[config.mk]
export PLATFORM = asap7
export DESIGN_NAME = reward_scheduler
export DESIGN_NICKNAME = d
export VERILOG_FILES = /design/src/rtl/reward_scheduler.sv
export SDC_FILE = /design/constraint.sdc
export NUM_CORES = 1
export LEC_CHECK = 0
export ABC_AREA = 1
export BUFFER_PORTS_ARGS = -buffer_cell BUFx4_ASAP7_75t_R
export CORE_UTILIZATION = 55
export CORNER = BC
export DETAILED_ROUTE_END_ITERATION = 6
export PLACE_DENSITY = 0.79
export SLEW_MARGIN = 20
export SYNTH_ARGS = -nofsm -noshare
export SYNTH_HDL_FRONTEND = slang
export SYNTH_SLANG_ARGS = --single-unit
[constraint.sdc]
# times in ps, capacitances in fF
create_clock -name clk -period 296 [get_ports clk]
set_input_delay 14.8 -clock clk [delete_from_list [all_inputs] [get_ports clk]]
set_output_delay 14.8 -clock clk [all_outputs]
set_load 2 [all_outputs]
[src/rtl/reward_scheduler.sv]
// Reward sequencing: paces spawns, shows one reward for a bounded life, detects collection
// and runs four independent effect-duration timers for the game/tank/display logic.
module reward_scheduler #(
    parameter int GAP_TICKS    = 8,
    parameter int LIFE_TICKS   = 40,
    parameter int EFFECT_TICKS = 30
) (
    input  logic       clk,
    input  logic       rst,
    input  logic       tick,
    input  logic       enable,
    input  logic       mode_infinity,
    input  logic       spawn_valid,
    input  logic [2:0] spawn_type,
    input  logic [4:0] spawn_xpos,
    input  logic [4:0] spawn_ypos,
    input  logic [4:0] mytank_xpos,
    input  logic [4:0] mytank_ypos,
    output logic       spawn_req,
    output logic       spawn_ack,
    output logic       icon_visible,
    output logic [4:0] icon_xpos,
    output logic [4:0] icon_ypos,
    output logic [2:0] icon_type,
    output logic       reward_invincible,
    output logic       reward_faster,
    output logic       reward_frozen,
    output logic       reward_laser,
    output logic       reward_addtime,
    output logic       collect_pulse,
    output logic [7:0] effect_remaining,
    output logic [1:0] dbg_state
);

    typedef enum logic [1:0] {
        S_IDLE = 2'd0,
        S_GAP  = 2'd1,
        S_REQ  = 2'd2,
        S_SHOW = 2'd3
    } state_t;

    localparam logic [7:0] GAP_L  = 8'(GAP_TICKS);
    localparam logic [7:0] LIFE_L = 8'(LIFE_TICKS);
    localparam logic [7:0] EFF_L  = 8'(EFFECT_TICKS);

    state_t     state_q, state_d;
    logic [7:0] gap_q, gap_d;
    logic [7:0] life_q, life_d;
    logic [4:0] icon_x_q, icon_x_d;
    logic [4:0] icon_y_q, icon_y_d;
    logic [2:0] icon_t_q, icon_t_d;
    logic [7:0] inv_q, fast_q, frz_q, las_q;
    logic       load_inv, load_fast, load_frz, load_las;
    logic       hit;
    logic [7:0] max_a, max_b;

    assign hit = (icon_x_q == mytank_xpos) && (icon_y_q == mytank_ypos);

    // Handshake: spawn_req is a level held in REQ; a cycle with spawn_req && spawn_valid
    // is the transfer, marked by spawn_ack in that same cycle, and the request drops next clk.
    always_comb begin
        state_d        = state_q;
        gap_d          = gap_q;
        life_d         = life_q;
        icon_x_d       = icon_x_q;
        icon_y_d       = icon_y_q;
        icon_t_d       = icon_t_q;
        spawn_req      = 1'b0;
        spawn_ack      = 1'b0;
        icon_visible   = 1'b0;
        collect_pulse  = 1'b0;
        reward_addtime = 1'b0;
        load_inv       = 1'b0;
        load_fast      = 1'b0;
        load_frz       = 1'b0;
        load_las       = 1'b0;
        if (!enable) begin
            state_d = S_IDLE;
        end else begin
            case (state_q)
                S_IDLE: begin
                    gap_d   = GAP_L;
                    state_d = S_GAP;
                end
                S_GAP: begin
                    if (tick) begin
                        if (gap_q <= 8'd1) begin
                            gap_d   = 8'd0;
                            state_d = S_REQ;
                        end else begin
                            gap_d = gap_q - 8'd1;
                        end
                    end
                end
                S_REQ: begin
                    spawn_req = 1'b1;
                    if (spawn_valid) begin
                        spawn_ack = 1'b1;
                        icon_x_d  = spawn_xpos;
                        icon_y_d  = spawn_ypos;
                        icon_t_d  = spawn_type;
                        if (spawn_type >= 3'd1 && spawn_type <= 3'd4) begin
                            life_d  = LIFE_L;
                            state_d = S_SHOW;
                        end else begin
                            gap_d   = GAP_L;
                            state_d = S_GAP;
                        end
                    end
                end
                S_SHOW: begin
                    icon_visible = 1'b1;
                    // Collection is checked before life expiry so a same-clk tie is collected.
                    if (hit) begin
                        collect_pulse = 1'b1;
                        case (icon_t_q)
                            3'd1: begin
                                if (mode_infinity) reward_addtime = 1'b1;
                                else               load_inv       = 1'b1;
                            end
                            3'd2:    load_fast = 1'b1;
                            3'd3:    load_frz  = 1'b1;
                            3'd4:    load_las  = 1'b1;
                            default: ;
                        endcase
                        gap_d   = GAP_L;
                        state_d = S_GAP;
                    end else if (tick) begin
                        if (life_q <= 8'd1) begin
                            life_d  = 8'd0;
                            gap_d   = GAP_L;
                            state_d = S_GAP;
                        end else begin
                            life_d = life_q - 8'd1;
                        end
                    end
                end
                default: state_d = S_IDLE;
            endcase
        end
    end

    function automatic logic [7:0] eff_next(input logic [7:0] cnt, input logic ld,
                                            input logic en, input logic tk);
        logic [7:0] n;
        n = cnt;
        if (!en)                         n = 8'd0;
        else if (ld)                     n = EFF_L;
        else if (tk && (cnt != 8'd0))    n = cnt - 8'd1;
        return n;
    endfunction

    always_ff @(posedge clk or posedge rst) begin
        if (rst) begin
            state_q  <= S_IDLE;
            gap_q    <= 8'd0;
            life_q   <= 8'd0;
            icon_x_q <= 5'd0;
            icon_y_q <= 5'd0;
            icon_t_q <= 3'd0;
            inv_q    <= 8'd0;
            fast_q   <= 8'd0;
            frz_q    <= 8'd0;
            las_q    <= 8'd0;
        end else begin
            state_q  <= state_d;
            gap_q    <= gap_d;
            life_q   <= life_d;
            icon_x_q <= icon_x_d;
            icon_y_q <= icon_y_d;
            icon_t_q <= icon_t_d;
            inv_q    <= eff_next(inv_q,  load_inv,  enable, tick);
            fast_q   <= eff_next(fast_q, load_fast, enable, tick);
            frz_q    <= eff_next(frz_q,  load_frz,  enable, tick);
            las_q    <= eff_next(las_q,  load_las,  enable, tick);
        end
    end

    assign max_a            = (inv_q > fast_q) ? inv_q : fast_q;
    assign max_b            = (frz_q > las_q) ? frz_q : las_q;
    assign effect_remaining = (max_a > max_b) ? max_a : max_b;

    assign icon_xpos         = icon_x_q;
    assign icon_ypos         = icon_y_q;
    assign icon_type         = icon_t_q;
    assign reward_invincible = (inv_q != 8'd0);
    assign reward_faster     = (fast_q != 8'd0);
    assign reward_frozen     = (frz_q != 8'd0);
    assign reward_laser      = (las_q != 8'd0);
    assign dbg_state         = state_q;

endmodule
; Yosys cells after proc, flatten, opt, wreduce, memory -nomap -nowiden
; Index checks and enable logic that the tools add are counted.
[word_totals]
reg_bits = 63
output_inout_bits = 32
[classes]
magnitude_cmp = 7
addsub = 6
n_eq_ne = 26
mux = 70
n_reduce_logical = 16
[op_table]
columns = operator, count
row1 = 2-to-1 mux 8 bit, 27
row2 = "subtractor 8 x 1 -> 8 bit, second input constant", 6
row3 = 2-to-1 mux 1 bit, 32
row4 = one-hot mux 8 bit (4 select lines), 1
row5 = nonzero test 8 bit, 4
row6 = greater-than comparator 8 bit, 3
row7 = "<= comparator 8 x 1 -> 1 bit, second input constant", 2
row8 = 2-to-1 mux 2 bit, 8
row9 = one-hot mux 8 bit (2 select lines), 1
row10 = "inequality test 3 bit, second input constant", 5
row11 = "inequality test 2 bit, second input constant", 6
row12 = "inequality test 3 x 1 -> 1 bit, second input constant", 4
row13 = AND reduction 6 bit, 2
row14 = equality test 5 bit, 2
row15 = "inequality test 4 bit, second input constant", 2
row16 = one-hot mux 2 bit (4 select lines), 1
row17 = "equality test 3 x 2 -> 1 bit, second input constant", 2
row18 = logical AND 1 bit, 6
row19 = AND reduction 5 bit, 1
row20 = "equality test 2 bit, second input constant", 2
row21 = "equality test 3 x 1 -> 1 bit, second input constant", 1
row22 = "equality test 3 bit, second input constant", 1
row23 = "greater-or-equal comparator 3 x 1 -> 1 bit, second input constant", 1
row24 = "<= comparator 3 bit, second input constant", 1
row25 = 4 further kinds, 4

; Longest topological paths before layout
; Gate-level depths: netlist of the first run.
[depth]
ltp_word = 7
ltp_mapped = 18

; Worst setup path before layout of the first run
; No wires, ideal clock.
[synth_path]
path_kind = flip-flop to output port
from = register fast_q[5]
to = output effect_remaining[0]
path_stages_with_launch = 16
slack_ps = -23.7
arrival_time_ps = 304.9
required_ps = 281.2
path_cell_list = DFFASRHQNx1 -> INVx2 -> NAND2x1 -> OAI21x1 -> NOR3x2 -> NAND2x2 -> OAI21x1 -> BUFx6f -> NAND2x2 -> OAI21x1 -> XOR2x2 -> NOR2x1 -> NAND2x1 -> NOR2x1 -> OAI21x1 -> NAND2x1
[synth_via]
elab_chain_cells = 4
[synth_rtl]
columns = item, line_no
row1 = start: declaration, 52  ; logic [7:0] inv_q, fast_q, frz_q, las_q;
row2 = start signal: assignment, 173  ; fast_q <= eff_next(fast_q, load_fast, enable, tick);
row3 = greater-than comparator 8 bit, 179  ; assign max_a = (inv_q > fast_q) ? inv_q : fast_q;
row4 = 2-to-1 mux 8 bit *, 179
row5 = greater-than comparator 8 bit, 181  ; assign effect_remaining = (max_a > max_b) ? max_a : max_b;
row6 = 2-to-1 mux 8 bit *, 181
row7 = end: declaration, 31  ; output logic [7:0] effect_remaining,
; Mark *: on every way between the ends. The rest lies on a longest branch, timed or not.

; Worst setup path after layout of the first run
[layout_path]
from = register frz_q[3]
to = output effect_remaining[5]
[layout_via]
elab_chain_cells = 4
[layout_rtl]
columns = item, line_no
row1 = start: declaration, 52
row2 = start signal: assignment, 174  ; frz_q <= eff_next(frz_q, load_frz, enable, tick);
row3 = greater-than comparator 8 bit, 180  ; assign max_b = (frz_q > las_q) ? frz_q : las_q;
row4 = 2-to-1 mux 8 bit *, 180
row5 = greater-than comparator 8 bit, 181
row6 = 2-to-1 mux 8 bit *, 181
; Marks and branches as above.

==> results of run 1 <==
[state kept, by name, summed over array words and instances (netlist names)]
register   cells
icon_type      3
frz_q          8
life_q         8
inv_q          8
dbg_state      2
icon_ypos      5
fast_q         8
las_q          8
gap_q          8
icon_xpos      5
[cells in the final DEF, fill, tap and decap left out, types with 4 or more instances in the layout]
| cell type | count |
|---|---|
| OAI22x1_ASAP7_75t_R | 7 |
| XNOR2x2_ASAP7_75t_R | 13 |
| NOR2x1_ASAP7_75t_R | 59 |
| BUFx4f_ASAP7_75t_R | 8 |
| OA21x2_ASAP7_75t_R | 7 |
| AO32x1_ASAP7_75t_R | 9 |
| NOR3x1_ASAP7_75t_R | 4 |
| BUFx4_ASAP7_75t_R | 62 |
| AO21x1_ASAP7_75t_R | 44 |
| NAND3x1_ASAP7_75t_R | 11 |
| AND2x2_ASAP7_75t_R | 27 |
| XOR2x2_ASAP7_75t_R | 35 |
| AND3x1_ASAP7_75t_R | 46 |
| AO22x1_ASAP7_75t_R | 5 |
| AOI21x1_ASAP7_75t_R | 24 |
| OR3x1_ASAP7_75t_R | 6 |
| NAND2x1_ASAP7_75t_R | 93 |
| AOI22x1_ASAP7_75t_R | 4 |
| INVx2_ASAP7_75t_R | 12 |
| INVx1_ASAP7_75t_R | 92 |
| OR4x1_ASAP7_75t_R | 6 |
| BUFx3_ASAP7_75t_R | 119 |
| BUFx2_ASAP7_75t_R | 16 |
| BUFx6f_ASAP7_75t_R | 11 |
| OAI21x1_ASAP7_75t_R | 49 |
| NAND2x2_ASAP7_75t_R | 8 |
| TIEHIx1_ASAP7_75t_R | 63 |
| DFFASRHQNx1_ASAP7_75t_R | 63 |
[timing repair]
action | in CTS | in global routing
hold buffers | 15 | 1
endpoints found under the hold margin | 16 | 1
setup buffers | 6 | 11
setup endpoints to repair | 7 | 7
gates resized for setup | 2 | 15
pin swaps | 8 | 26
cloned | 0 | 0
[area by class of cell]
class,count,area (µm²)
inverters,104,4.72
clock buffers,12,1.50
fillers,731,41.3
repair buffers,208,19.8
well taps,90,2.62
tie cells,63,2.76
flip-flops and latches,63,23.9
multi-input cells,481,52.1
clock inverters,4,0.321
[final timing paths]
check / endpoint / slack, ps / cells past startpoint
setup / recovery: effect_remaining[5] / -73 / 17
hold / removal: fast_q[0] / 4 / 3
setup reg to reg: fast_q[6] / 27 / 12
hold reg to reg: gap_q[7] / 37 / 1
max in group asynchronous: life_q[4] / 233 / 2
min in group asynchronous: inv_q[0] / 16 / 2
[routing by layer]
metal	up-vias	part of all wire, %	GRT usage, %	wire length [µm]
M3	358	55	22.8	931
M4	30	11	3.94	183
M2	3565	33	20.4	561
M1	2627	-	-	-
M7	-	0	0	0
M5	0	1.3	1.99	22
M6	0	0	0	0
[worst max-delay path: stages, from the launching register on]
cell and delay, ps:
DFFASRHQNx1_ASAP7_75t_R 59, XOR2x2_ASAP7_75t_R 31, NOR2x1_ASAP7_75t_R 12, AOI21x1_ASAP7_75t_R 12, NOR2x1_ASAP7_75t_R 11, OAI21x1_ASAP7_75t_R 23, NAND2x1_ASAP7_75t_R 11, NAND2x1_ASAP7_75t_R 18
BUFx6f_ASAP7_75t_R 17, NAND2x2_ASAP7_75t_R 7, NAND2x1_ASAP7_75t_R 12, NOR2x1_ASAP7_75t_R 10, NAND2x1_ASAP7_75t_R 15, OAI21x1_ASAP7_75t_R 14, BUFx6f_ASAP7_75t_R 18, NAND3x1_ASAP7_75t_R 10
NAND2x1_ASAP7_75t_R 9, BUFx4f_ASAP7_75t_R 14
[cells by family (layout without fill, tap and decap cells)]
family | after synthesis | in the layout
flops | 63 | 63
buf+inv | 131 | 328
xor+xnor | 53 | 53
compound gates | 154 | 154
simple gates | 274 | 274
other cells | 1 | 63
[per-stage QoR]
stage               utilization [%]  std cells  area [µm²]
detailed placement             68.6        976         102
CTS                            71.1       1013         106
finish                         72.3       1025         108
global route                   72.3       1025         108
global placement               68.6        976         102
floorplan                         -        738        85.8
==> Implementation_results.wiki, run 1 <==
{| class="wikitable"
! Metric !! Value
|-
| Die Span X || 14.3 µm
|-
| Library cell occupying the most area in the post-synthesis netlist || DFFASRHQNx1_ASAP7_75t_R
|-
| CTS tree || built
|-
| Post-synthesis simple-gate area fraction || 31.3%
|-
| Slew at the pin with the worst max-slew slack || 218 ps
|-
| Insertion delay of the later-clocked pin in the worst-skew pair || 48 ps
|-
| Detailed Place HPWL || 1380 µm
|-
| Post-Synthesis Cells || 676
|-
| Async SR Flop Fraction || 100%
|-
| Global Route Usage Sum || 10.2%
|-
| Clock root buffer master || BUFx4_ASAP7_75t_R
|-
| Violated checks || negative setup slack
|-
| Area share of xor/xnor cells in the synthesized design || 10.3%
|-
| Critical setup path kind || reg2out
|-
| Class of the worst hold path || in2reg
|-
| Via count || 6580
|-
| Final critical path time including I/O delays and setup || 369 ps
|-
| Most common cell in the synthesized netlist || NAND2x1_ASAP7_75t_R
|-
| Pin count of the biggest net entering global routing || 64
|-
| Endpoints failing setup || 7
|-
| Min Hold Slack || 4.30 ps
|-
| Ranking of synthesized cells by area || DFFASRHQNx1_ASAP7_75t_R (29%), NAND2x1_ASAP7_75t_R (10%), OAI21x1_ASAP7_75t_R (6.9%)
|-
| Routed WL per cell || 1.66 µm
|-
| Max-Cap Viols || 0
|-
| Area share of the leading cell type in the synthesized netlist || 28.7%
|-
| Initial core utilization || 55.8%
|-
| Mean number of vias per cell || 6.42
|-
| YS warnings || 1
|-
| Number of DRC markers in iteration 0 || 86
|-
| Adder-cell share of the synthesized area || 0%
|-
| Number of nets with antenna violations after routing || 0
|-
| Largest family of logic cells by synthesized area || simple AND/OR/NAND/NOR gates
|-
| Deepest clock path buffer count || 2
|-
| Required time at the endpoint of the critical path || 281 ps
|-
| Clock Skew || 3.96 ps
|-
| Worst endpoint data arrival time || 354 ps
|-
| Vias in the first global route || 6272
|-
| H-Tree Depth || 3
|-
| Area of the die || 204 µm²
|-
| Core area || 149 µm²
|-
| Crit path launch type || register
|-
| Main synth FF type || DFFASRHQNx1_ASAP7_75t_R
|-
| Ratio of cells with drive above 1 in the final layout || 35.9%
|-
| Summed instance area of the synthesized netlist || 83.1 µm²
|-
| Setup repair after global routing missed its margin || yes
|-
| Worst R2R Start || fast_q[2]
|-
| Setup slack after placement || -32.8 ps
|-
| Number of buffers created by CTS || 9
|-
| Minimum setup slack in the final design || -73.0 ps
|-
| Number of cell rows || 45
|-
| Final weighted congestion in routability-driven placement || 0.585
|-
| Synthesis-to-finish area growth || 29.5%
|-
| Die boundary height || 14.3 µm
|-
| Count of input and output buffers || 60
|-
| Global-route wire length before repair || 2800 µm
|-
| Fin Setup TNS || -508 ps
|-
| Layout net count || 959
|-
| Final slew viol count || 0
|-
| Count of distinct cell types in the synthesized netlist || 38
|-
| Status || complete, but fails checks
|-
| Synth Register Bits || 63
|-
| Antenna Diode Count || 0
|-
| Hold Startpoint || enable
|-
| Final hold violation count || 0
|-
| Highest net fanout along the worst path || 5
|-
| Commonest cells post-synth || NAND2x1_ASAP7_75t_R (96), INVx1_ASAP7_75t_R (95), DFFASRHQNx1_ASAP7_75t_R (63)
|-
| Total grt overflow || 0
|-
| Count of boundary I/O pins || 61
|-
| Post-CTS clock slew at the launch and capture registers of the worst setup and hold paths || 19 ps
|-
| DRT Pass-1 Iters || 3
|-
| Endpoint kind of the worst setup timing path || output port
|-
| Highest achievable clock rate || 2710 MHz
|-
| Worst max-slew margin expressed relative to the limit || 32.0%
|-
| Total wire length || 1700 µm
|-
| Setup crit start || frz_q[3]
|-
| Post-synthesis compound-gate area fraction || 20.6%
|-
| Final worst-path cycle share || 125%
|-
| Number of sinks on the clock net || 63
|-
| Number of remaining DRC errors || 0
|-
| Sequential fraction of the synthesis area || 28.7%
|-
| Avg Inst Size Synth || 0.123 µm²
|}
Power of run 1 is not shown: default switching activity piles up to over one toggle a cycle in this logic, so the estimate is an artifact.
==> run 2, diff against run 1 <==
--- a/config.mk
+++ b/config.mk
@@ -7,10 +7,12 @@
 export LEC_CHECK = 0
 export ABC_AREA = 1
 export BUFFER_PORTS_ARGS = -buffer_cell BUFx4_ASAP7_75t_R
+export CORE_MARGIN = 1
 export CORE_UTILIZATION = 55
 export CORNER = BC
 export DETAILED_ROUTE_END_ITERATION = 6
 export PLACE_DENSITY = 0.79
+export RECOVER_POWER = 50
 export SLEW_MARGIN = 20
 export SYNTH_ARGS = -nofsm -noshare
 export SYNTH_HDL_FRONTEND = slang
==> Implementation_results.wiki, run 2 (synthesis results as in run 1) <==
{| class="wikitable"
! Metric !! Value
|-
| Highest net fanout along the worst path || 5 (unchanged)
|-
| Setup crit start || frz_q[3]
|-
| Number of sinks on the clock net || 63 (unchanged)
|-
| Total wire length || 1700 µm (unchanged)
|-
| Worst max-slew margin expressed relative to the limit || -25.6% (-58 points)
|-
| Max-Cap Viols || 1 (+1)
|-
| Total grt overflow || 0 (unchanged)
|-
| Slew at the pin with the worst max-slew slack || 402 ps (+184 ps)
|-
| Area used by sequential logic in the layout || 23.9 µm² (unchanged)
|-
| Count of boundary I/O pins || 61 (unchanged)
|-
| Crit path launch type || register
|-
| Required time at the endpoint of the critical path || 281 ps (about the same)
|-
| Setup slack after placement || -32.8 ps (unchanged)
|-
| FF-to-FF path depth || 12 (unchanged)
|-
| Initial core utilization || 55.8% (unchanged)
|-
| Final critical path time including I/O delays and setup || 369 ps (unchanged)
|-
| Final slew viol count || 64 (+64)
|-
| Deepest clock path buffer count || 2 (unchanged)
|-
| Routed length on M2 || 561 µm (unchanged)
|-
| Critical setup path kind || reg2out
|-
| Worst R2R Start || fast_q[2]
|-
| Area of combinational cells with multiple inputs || 52.1 µm² (unchanged)
|-
| Worst endpoint data arrival time || 354 ps (about the same)
|-
| Leading cell type in the layout, fill and taps excluded || BUFx3_ASAP7_75t_R
|-
| Number of DRC markers in iteration 0 || 86 (unchanged)
|-
| Min Hold Slack || 4.30 ps (unchanged)
|-
| Number of cell rows || 45 (unchanged)
|-
| DRT Pass-1 Iters || 3 (unchanged)
|-
| Endpoint kind of the worst setup timing path || output port
|-
| H-Tree Depth || 3 (unchanged)
|-
| Vias in the first global route || 6272 (unchanged)
|-
| Highest achievable clock rate || 2710 MHz (unchanged)
|-
| Violated checks || max-capacitance violations, max-slew violations, negative setup slack
|-
| Area of the die || 204 µm² (unchanged)
|-
| Count of input and output buffers || 60 (unchanged)
|-
| Via count || 6580 (unchanged)
|-
| Antenna Diode Count || 0 (unchanged)
|-
| Endpoints failing setup || 7 (unchanged)
|-
| Final worst-path cycle share || 125% (unchanged)
|-
| Core area || 149 µm² (unchanged)
|-
| Pin count of the biggest net entering global routing || 64 (unchanged)
|-
| Setup repair after global routing missed its margin || yes
|-
| Number of nets with antenna violations after routing || 0 (unchanged)
|-
| M3 WL || 931 µm (unchanged)
|-
| Final weighted congestion in routability-driven placement || 0.585 (unchanged)
|-
| Hold Startpoint || enable
|-
| Number of buffers created by CTS || 9 (unchanged)
|-
| Minimum setup slack in the final design || -73.0 ps (unchanged)
|-
| Commonest cells after routing, fill and taps aside || BUFx3_ASAP7_75t_R (119), INVx1_ASAP7_75t_R (93), NAND2x1_ASAP7_75t_R (93), DFFASRHQNx1_ASAP7_75t_R (63), TIEHIx1_ASAP7_75t_R (63)
|-
| M4 WL post-DR || 183 µm (unchanged)
|-
| Routed WL per cell || 1.66 µm (unchanged)
|-
| Synthesis-to-finish area growth || 29.5% (about the same)
|-
| Ratio of cells with drive above 1 in the final layout || 35.8% (-0.11 points)
|-
| Detailed Place HPWL || 1380 µm (unchanged)
|-
| Worst Hold Depth || 3 (unchanged)
|-
| Die Span X || 14.3 µm (unchanged)
|-
| CTS tree || built
|-
| Post-CTS clock slew at the launch and capture registers of the worst setup and hold paths || 19 ps (about the same)
|-
| Clock root buffer master || BUFx4_ASAP7_75t_R
|-
| Clock Skew || 3.96 ps (unchanged)
|-
| Number of remaining DRC errors || 0 (unchanged)
|-
| Fin Setup TNS || -508 ps (unchanged)
|-
| Global-route wire length before repair || 2800 µm (unchanged)
|-
| Mean number of vias per cell || 6.42 (unchanged)
|-
| Class of the worst hold path || in2reg
|-
| Status || complete, but fails checks
|-
| Die boundary height || 14.3 µm (unchanged)
|-
| Final hold violation count || 0 (unchanged)
|-
| Insertion delay of the later-clocked pin in the worst-skew pair || 48 ps (about the same)
|-
| Number of fill cells || 729 (-0.27%)
|-
| Layout net count || 959 (unchanged)
|-
| Global Route Usage Sum || 10.2% (unchanged)
|}
run 2: cell count changes in the layout (fill, tap and decap cells not counted):
| cell | previous run | this run |
|---|---|---|
| INVx1_ASAP7_75t_R | 92 | 93 |
| INVx2_ASAP7_75t_R | 12 | 11 |
run 2: metal layers:
layer,vias to the layer above,global-route usage (%),share of wire (%)
M4,30,3.94,11
M5,0,1.99,1.3
M1,2627,-,-
M6,0,0,0
M7,-,0,0
M2,3565,20.4,33
M3,358,22.8,55
run 2: area by class of cell:
cell class | count | area share, %
tie | 63 | 2.56
inverter | 104 | 4.38
multi-input combinational | 481 | 48.4
sequential | 63 | 22.2
clock buffer | 12 | 1.40
tap | 90 | 2.44
clock inverter | 4 | 0.298
timing repair buffer | 208 | 18.4
run 2: metrics by stage:
step                cell area (µm²)  utilization [%]  std cells
floorplan                      85.8                -        738
global placement                102             68.6        976
detailed placement              102             68.6        976
CTS                             106             71.1       1013
global route                    108             72.3       1025
finish                          108             72.3       1025
run 2: critical path: stages, from the launching register on:
cell and delay, ps:
DFFASRHQNx1_ASAP7_75t_R 59, XOR2x2_ASAP7_75t_R 31, NOR2x1_ASAP7_75t_R 12, AOI21x1_ASAP7_75t_R 12
NOR2x1_ASAP7_75t_R 11, OAI21x1_ASAP7_75t_R 23, NAND2x1_ASAP7_75t_R 11, NAND2x1_ASAP7_75t_R 18
BUFx6f_ASAP7_75t_R 17, NAND2x2_ASAP7_75t_R 7, NAND2x1_ASAP7_75t_R 12, NOR2x1_ASAP7_75t_R 10
NAND2x1_ASAP7_75t_R 15, OAI21x1_ASAP7_75t_R 14, BUFx6f_ASAP7_75t_R 18, NAND3x1_ASAP7_75t_R 10
NAND2x1_ASAP7_75t_R 9, BUFx4f_ASAP7_75t_R 14
run 2: repair_timing:
action,CTS,global route
setup buffers,6,11
gates resized for setup,2,15
pin swaps,8,26
hold endpoints to repair,16,1
endpoints found under the setup margin,7,7
hold buffers,15,1
run 2: worst paths after layout:
check	endpoint	slack [ps]
setup / recovery	effect_remaining[5]	-73
hold / removal	fast_q[0]	4
setup reg to reg	fast_q[6]	27
hold reg to reg	gap_q[7]	37
max in group asynchronous	life_q[4]	158
min in group asynchronous	inv_q[0]	70
Power of run 2 is left out for the same reason.
==> run 3, diff against run 2 <==
--- a/config.mk
+++ b/config.mk
@@ -8,10 +8,10 @@
 export ABC_AREA = 1
 export BUFFER_PORTS_ARGS = -buffer_cell BUFx4_ASAP7_75t_R
 export CORE_MARGIN = 1
-export CORE_UTILIZATION = 55
+export CORE_UTILIZATION = 60
 export CORNER = BC
 export DETAILED_ROUTE_END_ITERATION = 6
-export PLACE_DENSITY = 0.79
+export PLACE_DENSITY = 0.82
 export RECOVER_POWER = 50
 export SLEW_MARGIN = 20
 export SYNTH_ARGS = -nofsm -noshare
==> constraint.sdc (replaced) <==
# times in ps, capacitances in fF
create_clock -name clk -period 380 [get_ports clk]
set_input_delay 0 -clock clk [delete_from_list [all_inputs] [get_ports clk]]
set_output_delay 0 -clock clk [all_outputs]
set_load 2 [all_outputs]
==> Implementation_results.wiki, run 3 (synthesis results as in run 1) <==
{| class="wikitable"
! Metric !! Value
|-
| Setup crit start || frz_q[7]
|-
| Deepest clock path buffer count || 2 (unchanged)
|-
| Final slew viol count || 64 (unchanged)
|-
| Leading cell type in the layout, fill and taps excluded || NAND2x1_ASAP7_75t_R
|-
| Status || complete, but fails checks
|-
| Initial core utilization || 61.1% (+5.3 points)
|-
| Critical setup path kind || reg2out
|-
| Global-route wire length before repair || 2740 µm (-2.1%)
|-
| Layout net count || 933 (-2.7%)
|-
| Final weighted congestion in routability-driven placement || 0.560 (-4.2%)
|-
| Count of input and output buffers || 60 (unchanged)
|-
| Die boundary height || 13.8 µm (-3.7%)
|-
| Number of DRC markers in iteration 0 || 173 (+100%)
|-
| Clock root buffer master || BUFx4_ASAP7_75t_R
|-
| Worst endpoint data arrival time || 367 ps (+13 ps)
|-
| Via count || 6576 (-0.061%)
|-
| M3 WL || 963 µm (+3.4%)
|-
| Class of the worst hold path || in2reg
|-
| Insertion delay of the later-clocked pin in the worst-skew pair || 47 ps (about the same)
|-
| Total grt overflow || 0 (unchanged)
|-
| Mean number of vias per cell || 6.62 (+3.1%)
|-
| Ratio of cells with drive above 1 in the final layout || 34.4% (-1.5 points)
|-
| Final hold violation count || 0 (unchanged)
|-
| Commonest cells after routing, fill and taps aside || NAND2x1_ASAP7_75t_R (93), INVx1_ASAP7_75t_R (91), BUFx3_ASAP7_75t_R (71), BUFx4_ASAP7_75t_R (69)
|-
| DRT Pass-1 Iters || 4 (+1)
|-
| Global Route Usage Sum || 10.8% (+0.61 points)
|-
| Total wire length || 1740 µm (+2.3%)
|-
| M4 WL post-DR || 193 µm (+5.5%)
|-
| Clock Skew || 3.14 ps (-0.818 ps)
|-
| H-Tree Depth || 3 (unchanged)
|-
| Number of remaining DRC errors || 0 (unchanged)
|-
| Area of the die || 190 µm² (-7.2%)
|-
| Number of sinks on the clock net || 63 (unchanged)
|-
| Endpoints failing setup || 0 (-7)
|-
| Count of boundary I/O pins || 61 (unchanged)
|-
| Highest net fanout along the worst path || 7 (+2)
|-
| Routed WL per cell || 1.75 µm (+5.5%)
|-
| Number of nets with antenna violations after routing || 0 (unchanged)
|-
| Crit path launch type || register
|-
| Die Span X || 13.8 µm (-3.7%)
|-
| Pin count of the biggest net entering global routing || 64 (unchanged)
|-
| Number of cell rows || 43 (-4.4%)
|-
| Core area || 136 µm² (-8.7%)
|-
| Endpoint kind of the worst setup timing path || output port
|-
| Detailed Place HPWL || 1230 µm (-11%)
|-
| Vias in the first global route || 6084 (-3.0%)
|-
| Synthesis-to-finish area growth || 25.5%
|-
| Antenna Diode Count || 0 (unchanged)
|-
| Fin Setup TNS || 0 ps (+508 ps)
|-
| Worst R2R Start || fast_q[1]
|-
| Count of placed standard cells including taps || 864 (-11%)
|-
| Required time at the endpoint of the critical path || 380 ps (+99 ps)
|-
| Highest achievable clock rate || 2720 MHz
|-
| Violated checks || max-capacitance violations, max-slew violations
|-
| Post-CTS clock slew at the launch and capture registers of the worst setup and hold paths || 17 ps (-3 ps)
|-
| Slew at the pin with the worst max-slew slack || 401 ps (-1.05 ps)
|-
| Worst max-slew margin expressed relative to the limit || -25.3% (+0.33 points)
|-
| Hold Startpoint || spawn_valid
|-
| Number of buffers created by CTS || 9 (unchanged)
|-
| Final critical path time including I/O delays and setup || 367 ps
|-
| Final instance count without filler cells || 994 (-3.0%)
|-
| Routed length on M2 || 558 µm (-0.53%)
|-
| CTS tree || built
|-
| Max-Cap Viols || 1 (unchanged)
|-
| Final worst-path cycle share || 96.7%
|}
## run 3: cell count changes in the layout (fill, tap and decap cells not counted), moves of 3 or more
cell | before | now
BUFx3_ASAP7_75t_R | 119 | 71
NOR2x2_ASAP7_75t_R | 3 | 6
BUFx4f_ASAP7_75t_R | 8 | 1
BUFx6f_ASAP7_75t_R | 11 | 6
NOR2x1_ASAP7_75t_R | 59 | 56
BUFx4_ASAP7_75t_R | 62 | 69
BUFx2_ASAP7_75t_R | 16 | 45
## run 3: final cells by class
class / instances / area, µm²
fill: 571 / 31.8
timing repair buffer: 182 / 16.5
tap: 86 / 2.51
inverter: 104 / 4.74
tie: 63 / 2.76
sequential: 63 / 23.9
multi-input combinational: 481 / 52.1
clock buffer: 13 / 1.63
clock inverter: 2 / 0.146
## run 3: path summary, 6_finish.rpt
| kind | endpoint | slack [ps] | depth (start not counted) |
|---|---|---|---|
| hold reg to reg | gap_q[7] | 37 | 1 |
| setup / recovery | effect_remaining[4] | 13 | 16 |
| hold / removal | icon_xpos[3] | 3 | 4 |
| max in group asynchronous | las_q[3] | 257 | 2 |
| setup reg to reg | fast_q[6] | 104 | 12 |
| min in group asynchronous | gap_q[2] | 53 | 2 |
## run 3: through the flow
step	util, %	area, µm²	setup WS (ps)	hold slack (ps)
2_1_floorplan	-	85.8	75.1	11.2
3_3_place_gp	67.8	92.3	32.4	24.3
3_5_place_dp	67.8	92.3	26.3	23.9
4_1_cts	73.7	100	1.35	1.40
5_1_grt	76.7	104	-1.46	1.66
6_report	76.7	104	12.7	2.91
## run 3: layer usage
layer,track usage (%),vias to the layer above,part of all wire (%)
M1,-,2574,-
M3,24.7,389,55
M6,0,0,0
M2,21.2,3589,32
M7,0,-,0
M4,4.29,24,11
M5,2.05,0,1.3
## run 3: worst max-delay path: stages (launching register included)
cell and delay [ps]:
DFFASRHQNx1_ASAP7_75t_R 61, XOR2x1_ASAP7_75t_R 28, NOR2x2_ASAP7_75t_R 15, NAND3x1_ASAP7_75t_R 16, NOR2x1_ASAP7_75t_R 12, AOI21x1_ASAP7_75t_R 22, BUFx3_ASAP7_75t_R 19, NAND2x1_ASAP7_75t_R 8
NAND2x2_ASAP7_75t_R 14, XOR2x2_ASAP7_75t_R 28, NOR2x1_ASAP7_75t_R 9, NAND2x1_ASAP7_75t_R 17, OAI21x1_ASAP7_75t_R 11, BUFx6f_ASAP7_75t_R 18, NAND3x1_ASAP7_75t_R 12, NAND2x1_ASAP7_75t_R 8
BUFx4_ASAP7_75t_R 20
## run 3: what timing repair did
item,CTS,global route
setup buffers,31,40
cloned,0,0
endpoints found under the setup margin,7,7
hold endpoints to repair,34,0
pin swaps,2,10
resized for setup,2,10
hold buffers,44,0
Power of run 3 is left out for the same reason.
